## src/rtl/rv32_regfile_wb.sv

```systemverilog
// RV32I integer register file with writeback select and a multi-cycle load unit.
// Loads stall the core until data memory answers or the load times out.
module rv32_regfile_wb #(
  parameter int XLEN         = 32,
  parameter int NREG         = 32,
  parameter int LOAD_TIMEOUT = 255
) (
  input  logic            clk,
  input  logic            rst,
  input  logic            instr_valid,
  input  logic [31:0]     idata,
  input  logic [XLEN-1:0] regdata_R,
  input  logic [XLEN-1:0] regdata_I,
  input  logic [XLEN-1:0] pc_plus4,
  input  logic [XLEN-1:0] imm_u_res,
  input  logic [1:0]      ld_addr_lo,
  input  logic            dmem_rvalid,
  input  logic [XLEN-1:0] dmem_rdata,
  output logic [XLEN-1:0] rv1,
  output logic [XLEN-1:0] rv2,
  output logic            stall,
  output logic            load_err
);

  localparam int CW = $clog2(LOAD_TIMEOUT + 1);

  localparam logic [6:0] OP_R     = 7'b0110011;
  localparam logic [6:0] OP_I     = 7'b0010011;
  localparam logic [6:0] OP_JAL   = 7'b1101111;
  localparam logic [6:0] OP_JALR  = 7'b1100111;
  localparam logic [6:0] OP_LUI   = 7'b0110111;
  localparam logic [6:0] OP_AUIPC = 7'b0010111;
  localparam logic [6:0] OP_LOAD  = 7'b0000011;

  typedef enum logic {RUN, LOAD_WAIT} state_t;

  state_t          state, state_n;
  logic [XLEN-1:0] regs [NREG];
  logic [CW-1:0]   cnt, cnt_n;
  logic [4:0]      ld_rd;
  logic [2:0]      ld_f3;
  logic [1:0]      ld_lo;

  logic [4:0]      rs1, rs2, rd;
  logic [6:0]      opcode;
  logic [2:0]      funct3;
  logic            unused_idata;

  logic            wr_en, wr_commit, latch, err_set, timeout_hit;
  logic [4:0]      wr_rd;
  logic [XLEN-1:0] wr_data, ld_ext;
  logic [7:0]      ld_byte;
  logic [15:0]     ld_half;
  logic            ld_ok;

  assign rs1          = idata[19:15];
  assign rs2          = idata[24:20];
  assign rd           = idata[11:7];
  assign opcode       = idata[6:0];
  assign funct3       = idata[14:12];
  assign unused_idata = ^idata[31:25];

  assign timeout_hit = (cnt == CW'(LOAD_TIMEOUT - 1));

  // Lane extraction uses the offset latched with the load, not the live one.
  always_comb begin
    ld_byte = dmem_rdata[7:0];
    ld_half = ld_lo[1] ? dmem_rdata[31:16] : dmem_rdata[15:0];
    ld_ext  = '0;
    ld_ok   = 1'b1;
    case (ld_lo)
      2'd1:    ld_byte = dmem_rdata[15:8];
      2'd2:    ld_byte = dmem_rdata[23:16];
      2'd3:    ld_byte = dmem_rdata[31:24];
      default: ld_byte = dmem_rdata[7:0];
    endcase
    case (ld_f3)
      3'b000:  ld_ext = {{(XLEN-8){ld_byte[7]}}, ld_byte};
      3'b001:  ld_ext = {{(XLEN-16){ld_half[15]}}, ld_half};
      3'b010:  ld_ext = dmem_rdata;
      3'b100:  ld_ext = {{(XLEN-8){1'b0}}, ld_byte};
      3'b101:  ld_ext = {{(XLEN-16){1'b0}}, ld_half};
      default: ld_ok  = 1'b0;
    endcase
  end

  // Next-state, writeback select and stall.
  always_comb begin
    state_n = state;
    cnt_n   = cnt;
    wr_en   = 1'b0;
    wr_rd   = rd;
    wr_data = '0;
    stall   = 1'b0;
    latch   = 1'b0;
    err_set = 1'b0;
    case (state)
      RUN: begin
        if (instr_valid) begin
          case (opcode)
            OP_R: begin
              wr_en   = 1'b1;
              wr_data = regdata_R;
            end
            OP_I: begin
              wr_en   = 1'b1;
              wr_data = regdata_I;
            end
            OP_JAL, OP_JALR: begin
              wr_en   = 1'b1;
              wr_data = pc_plus4;
            end
            OP_LUI, OP_AUIPC: begin
              wr_en   = 1'b1;
              wr_data = imm_u_res;
            end
            OP_LOAD: begin
              stall   = 1'b1;
              latch   = 1'b1;
              cnt_n   = '0;
              state_n = LOAD_WAIT;
            end
            default: wr_en = 1'b0;
          endcase
        end
      end
      LOAD_WAIT: begin
        stall = 1'b1;
        cnt_n = cnt + 1'b1;
        wr_rd = ld_rd;
        if (dmem_rvalid) begin
          stall   = 1'b0;
          wr_en   = ld_ok;
          wr_data = ld_ext;
          state_n = RUN;
        end else if (timeout_hit) begin
          err_set = 1'b1;
          state_n = RUN;
        end
      end
      default: state_n = RUN;
    endcase
  end

  assign wr_commit = wr_en && (wr_rd != 5'd0) && !rst;

  // Read ports with bypass of the value committing at the coming edge.
  always_comb begin
    rv1 = '0;
    rv2 = '0;
    if (rs1 != 5'd0) rv1 = (wr_commit && wr_rd == rs1) ? wr_data : regs[rs1];
    if (rs2 != 5'd0) rv2 = (wr_commit && wr_rd == rs2) ? wr_data : regs[rs2];
  end

  always_ff @(posedge clk) begin
    if (rst) begin
      state    <= RUN;
      cnt      <= '0;
      ld_rd    <= '0;
      ld_f3    <= '0;
      ld_lo    <= '0;
      load_err <= 1'b0;
      for (int i = 0; i < NREG; i++) regs[i] <= '0;
    end else begin
      state <= state_n;
      cnt   <= cnt_n;
      if (latch) begin
        ld_rd <= rd;
        ld_f3 <= funct3;
        ld_lo <= ld_addr_lo;
      end
      if (err_set) load_err <= 1'b1;
      if (wr_commit) regs[wr_rd] <= wr_data;
    end
  end

endmodule

```

## config.mk

```make
export PLATFORM = asap7
export DESIGN_NAME = rv32_regfile_wb
export DESIGN_NICKNAME = d
export VERILOG_FILES = /design/src/rtl/rv32_regfile_wb.sv
export SDC_FILE = /design/constraint.sdc
export NUM_CORES = 2
export LEC_CHECK = 0
export BUFFER_PORTS_ARGS = -buffer_cell BUFx2_ASAP7_75t_R
export CORE_MARGIN = 2
export CORE_UTILIZATION = 44
export CORNER = BC
export DETAILED_ROUTE_END_ITERATION = 12
export PLACE_DENSITY = 0.73
export SETUP_SLACK_MARGIN = 2.0
export SLEW_MARGIN = 15
export SYNTH_ARGS = -nofsm -noshare
export SYNTH_HDL_FRONTEND = slang
export SYNTH_SLANG_ARGS = --single-unit
```

## constraint.sdc

```tcl
# times in ps, capacitances in fF
create_clock -name clk -period 860 [get_ports clk]
set_clock_uncertainty 15 [all_clocks]
set_input_delay 43 -clock clk [delete_from_list [all_inputs] [get_ports clk]]
set_output_delay 43 -clock clk [all_outputs]
set_load 0.5 [all_outputs]
```

# After elaboration in Yosys (flattened, before gate mapping)
# Memories as Yosys holds them, arrays and structs flattened.
# Index checks and enable logic that the tools add are counted.
[totals]
reg_bits = 20
mem_bits_rw = 1024
memories = 1
[mem_list]
columns = ["memory", "words", "width", "rd", "rd_clocked_by_memory_dff", "write_ports", "line_no", "text"]
rows = [
  ["regs", 32, 32, 2, 0, 32, "38", "logic [XLEN-1:0] regs [NREG];"],
]
[classes]
muxes = 39
eq_ne = 19
addsub = 1
n_reduce_logical = 15
bitwise_logic = 1
[op_table]
columns = ["cell", "n"]
rows = [
  ["$mux W32", 7],
  ["$pmux W32 S5", 1],
  ["$pmux W32 S4", 1],
  ["$pmux W32 S2", 1],
  ["$reduce_or A32 Y1", 1],
  ["$pmux W8 S3", 1],
  ["$mux W1", 19],
  ["$mux W16", 1],
  ["$mux W8", 2],
  ["$pmux W8 S2", 1],
  ["$reduce_bool A5 Y1", 3],
  ["$eq A7 B5 Y1 const B", 2],
  ["$eq A7 B6 Y1 const B", 2],
  ["$eq A7 B7 Y1 const B", 2],
  ["$eq A5 B5 Y1", 2],
  ["$mux W5", 2],
  ["$add A8 B1 Y8 const B", 1],
  ["$eq A8 B8 Y1 const B", 1],
  ["$eq A7 B2 Y1 const B", 1],
  ["$eq A3 B3 Y1 const B", 2],
  ["$pmux W1 S2", 3],
  ["$reduce_or A6 Y1", 1],
  ["$reduce_or A5 Y1", 1],
  ["$eq A2 B2 Y1 const B", 2],
  ["11 further kinds", 15],
]

# Logic depth before layout (Yosys ltp)
[depth]
word_depth = 12
ltp_mapped = 11
mapped_depth_nobuf = 7

# Worst setup path after synthesis
# No wires, ideal clock.
[synth_path]
path_kind = "reg2out"
start = "register state"
end = "output port rv1[10]"
setup_slack_ps = 542.1
path_buffers = 3
path_stages_with_launch = 11
arrival_ps = 259.9
path_cell_list = "DFFHQNx1 -> BUFx6f -> AND2x4 -> AND4x1 -> OA21x2 -> BUFx6f -> OAI21x1 -> OR5x2 -> BUFx6f -> OA211x2 -> AO21x2"
[synth_between]
elab_chain_cells = 7
[synth_lines]
columns = ["element", "line_no", "text"]
rows = [
  ["start, declared", "37", "state_t state, state_n;"],
  ["start signal, assigned", "165", "state <= state_n;"],
  ["$mux W5 or $not A1 Y1 (tied branches)", "-", ""],
  ["$reduce_bool A5 Y1 or $pmux W1 S2 (tied branches)", "145, 97", ""],
  ["$logic_and A1 B1 Y1 (2 in a row)", "145", "assign wr_commit = wr_en && (wr_rd != 5'd0) && !rst;"],
  ["$logic_and A1 B1 Y1", "151", "if (rs1 != 5'd0) rv1 = (wr_commit && wr_rd == rs1) ? wr_data : regs[rs1];"],
  ["$mux W32 (*) (2 in a row)", "151", ""],
  ["end, declared", "19", "output logic [XLEN-1:0] rv1,"],
]
# Every way passes the cells marked *; elsewhere a longest branch is shown, timed or not.

# Worst setup path after layout
[layout_path]
start = "register state"
end = "output port rv1[31]"
# Same word-level chain as after synthesis.

==> impl_metrics.tcl <==
set metrics [dict create \
    status "finished, violations left" \
    failed_checks "max-slew violations" \
    worstPathRequired_ps 802 \
    yosysWarnings 1 \
    drive_gt1_frac 0.324 \
    fmax_ghz 1.60 \
    nFillCells 9640 \
    placed_area_um2 905 \
    worstPathMaxFanout 32 \
    grt_max_degree 135 \
    netlist_area_um2 920 \
    wl_per_cell_um 4.04 \
    rsz0062_at_grt "no" \
    hpwl_mm 18.4 \
    grt.overflow.total 0 \
    die_y_um 49.7 \
    worst_path_max_delay_cell "OR5x2" \
    drv_cap 0 \
    cts_max_level 2 \
    tightest_slew_ps 400 \
    drc_errors 0 \
    end_kind "primary output" \
    insertion_delay_ps 78 \
    cts_sinks 1012 \
    clkTransAtPathRegs_ps 14 \
    synth_area_leaders "DFFHQNx1 (32%), OAI21x1 (12%), OA211x2 (9.8%)" \
    num_rows 168 \
    synthFlopType "DFFHQNx1" \
    synth_xor_area_frac 0.00209 \
    async_flop_share 0 \
    syn_nets 7817 \
    drtIter0Drc 2455 \
    synth.top_cell.area_share 0.321 \
    cp_cell_sequence "INVx1 -> AO33x2 -> OA21x2 -> OAI21x1 -> OR5x2 -> OA211x2 -> AO21x1 -> BUFx2" \
    pwr-share-seq 0.441 \
    final_cells 7740 \
    grt.total_usage 0.143 \
    die_area_mm2 0.00247 \
    cts_max_path_buffers 3 \
    synthAdderAreaFrac 0 \
    cp_top_family "compound AO/OA/AOI/OAI gates" \
    layout_common_cells "DFFHQNx1 (1012), OAI21x1 (957), OR3x1 (842)" \
    start_util 0.445 \
    antenna-diode-count 0 \
    synth_seq_cells 1012 \
    yosysTopAreaCell "DFFHQNx1" \
    cts_setup_buffers 0 \
    gp_congestion 0.620 \
    cts_resized 0 \
    synth_comb_area_leader "compound AO/OA/AOI/OAI gates" \
    dr.pass1.iters 6 \
    final_antenna_net_count 0 \
    ys_seq_area_frac 0.321 \
    numCtsBuffers 54 \
    vias 77800 \
    worstPathArrival_ps 565 \
    slowest_delay_ps 96 \
    ir_drop_uv 3300 \
    dpl.cell_count 7579 \
    grt_pass1_vias 64300 \
    switching_power_mw 0.988 \
    area_growth_pct 2.23 \
    powerDensity_mw_per_mm2 4270 \
    fin_area_um2 941 \
    switching_share 0.246 \
    core_area_mm2 0.00207 \
    numPortBuffers 256 \
    min_period_over_period 0.725 \
    start_kind "register" \
    rrSetupSlack_ps 324 \
    p_leak_nw 666 \
    vias_per_cell 10.1 \
    grt_first_pass_wirelength_mm 42.7 \
    synth-simple-area-share 0.209 \
    synth_compound_area_frac 0.374 \
    p_clk_frac 0.413 \
    root_buffer "BUFx16f" \
    netlist_instances 7619 \
    io_pins 264 \
    syn_area_per_cell_um2 0.121 \
    holdCritPathClass "in -> reg" \
    final_common_cell "DFFHQNx1" \
    die_x_um 49.7 \
    period_needed_ps 623 \
    max_slew_margin -0.250 \
    fin_nets 7474 \
    slew_viol_final 66 \
    hold_viol_final 0 \
    criticalPathCategory "reg -> out" \
    cp_num_buf_inv 2 \
    combPwrFrac 0.145 \
    finalSetupTns_ps 0 \
    synthDistinctLibCells 36 \
    setup_viol 0 \
    p_int_mw 3.03 \
    whs_ps 9.39 \
    ctsHoldBuffers 54 \
    cts_tree "done" \
    routed_wl_mm 31.3 \
]
## power by group through the flow
stage          clock network [mW]  registers [mW]  logic, mW
6_report                     1.66            1.77      0.583
3_3_place_gp                    0            1.84      0.554
2_1_floorplan                   0            1.84      0.438
5_1_grt                      1.70            1.77      0.589
4_1_cts                      1.65            1.78      0.563
3_5_place_dp                    0            1.84      0.557
## kinds of logic (layout without fill, tap and decap cells)
family                 Yosys count  after routing
flip-flops                    1012           1012
AO/OA/AOI/OAI                 3063           3063
AND/OR/NAND/NOR               2176           2176
XOR/XNOR                        12             12
buffers and inverters         1356           1056
## layout make-up
class                           count  area [um2]  area share
Timing Repair Buffer              465        43.4      0.0462
Tap cell                          421        12.3      0.0131
Inverter                          492        21.7      0.0231
Clock inverter                     15        1.22     0.00130
Clock buffer                       84        28.3      0.0301
Multi-Input combinational cell   5251         539       0.573
Sequential cell                  1012         295       0.314
## worst min-delay path, delay by kind of cell
family                 cells  cell delay [ps]
buffers and inverters      3               42
AND/OR/NAND/NOR            1               15
## stage by stage
stage / total power [mW] / utilization / setup WS (ps)
after CTS: 3.99 / 0.453 / 244
after global routing: 4.06 / 0.454 / 233
after floorplan: 2.27 / - / 542
after detailed placement: 2.39 / 0.437 / 322
after global placement: 2.39 / 0.434 / 323
final: 4.02 / 0.454 / 237
## flip-flops by register name, summed over array words and instances (netlist names)
register and cells:
cnt 8, ld_f3 3, ld_lo 2, ld_rd 5, load_err 1, regs 992
state 1
## worst paths after layout
| check | endpoint | cells past startpoint | startpoint |
|---|---|---|---|
| worst max-delay path | rv1[31] | 8 | state |
| worst min-delay path | cnt[1] | 4 | rst |
| worst max register to register | regs[3][31] | 8 | state |
| worst min register to register | regs[18][2] | 2 | regs[18][2] |
## metal layers
layer | wire (um) | part of all wire | vias to the layer above | GRT usage
M1 | - | - | 26300 | -
M2 | 9090 | 0.29 | 42200 | 0.310
M3 | 14400 | 0.46 | 8417 | 0.282
M4 | 6430 | 0.21 | 838 | 0.0712
M5 | 1330 | 0.042 | 50 | 0.0368
M6 | 62 | 0.0020 | 0 | 0.00128
M7 | 0 | 0 | - | 0.0000888
## cells in the mapped netlist, types with 3 or more instances
master,n
AO32x1,55
BUFx2,778
DFFHQNx1,1012
NAND2x1,776
BUFx3,61
OA21x2,593
XOR2x2,3
AND3x1,79
AOI22x1,51
AO21x2,30
AOI21x1,37
AO221x1,50
NOR2x1,57
BUFx6f,5
AND2x2,280
XNOR2x2,9
AO21x1,421
AO22x1,3
OAI21x1,957
AND4x1,20
AOI211x1,3
OR2x2,28
NOR3x1,6
AO33x2,33
OA211x2,773
AO222x2,34
OR3x1,845
OR4x1,81
AOI221x1,22
BUFx4f,20
INVx1,492
Power figures use the tool's default switching activity.
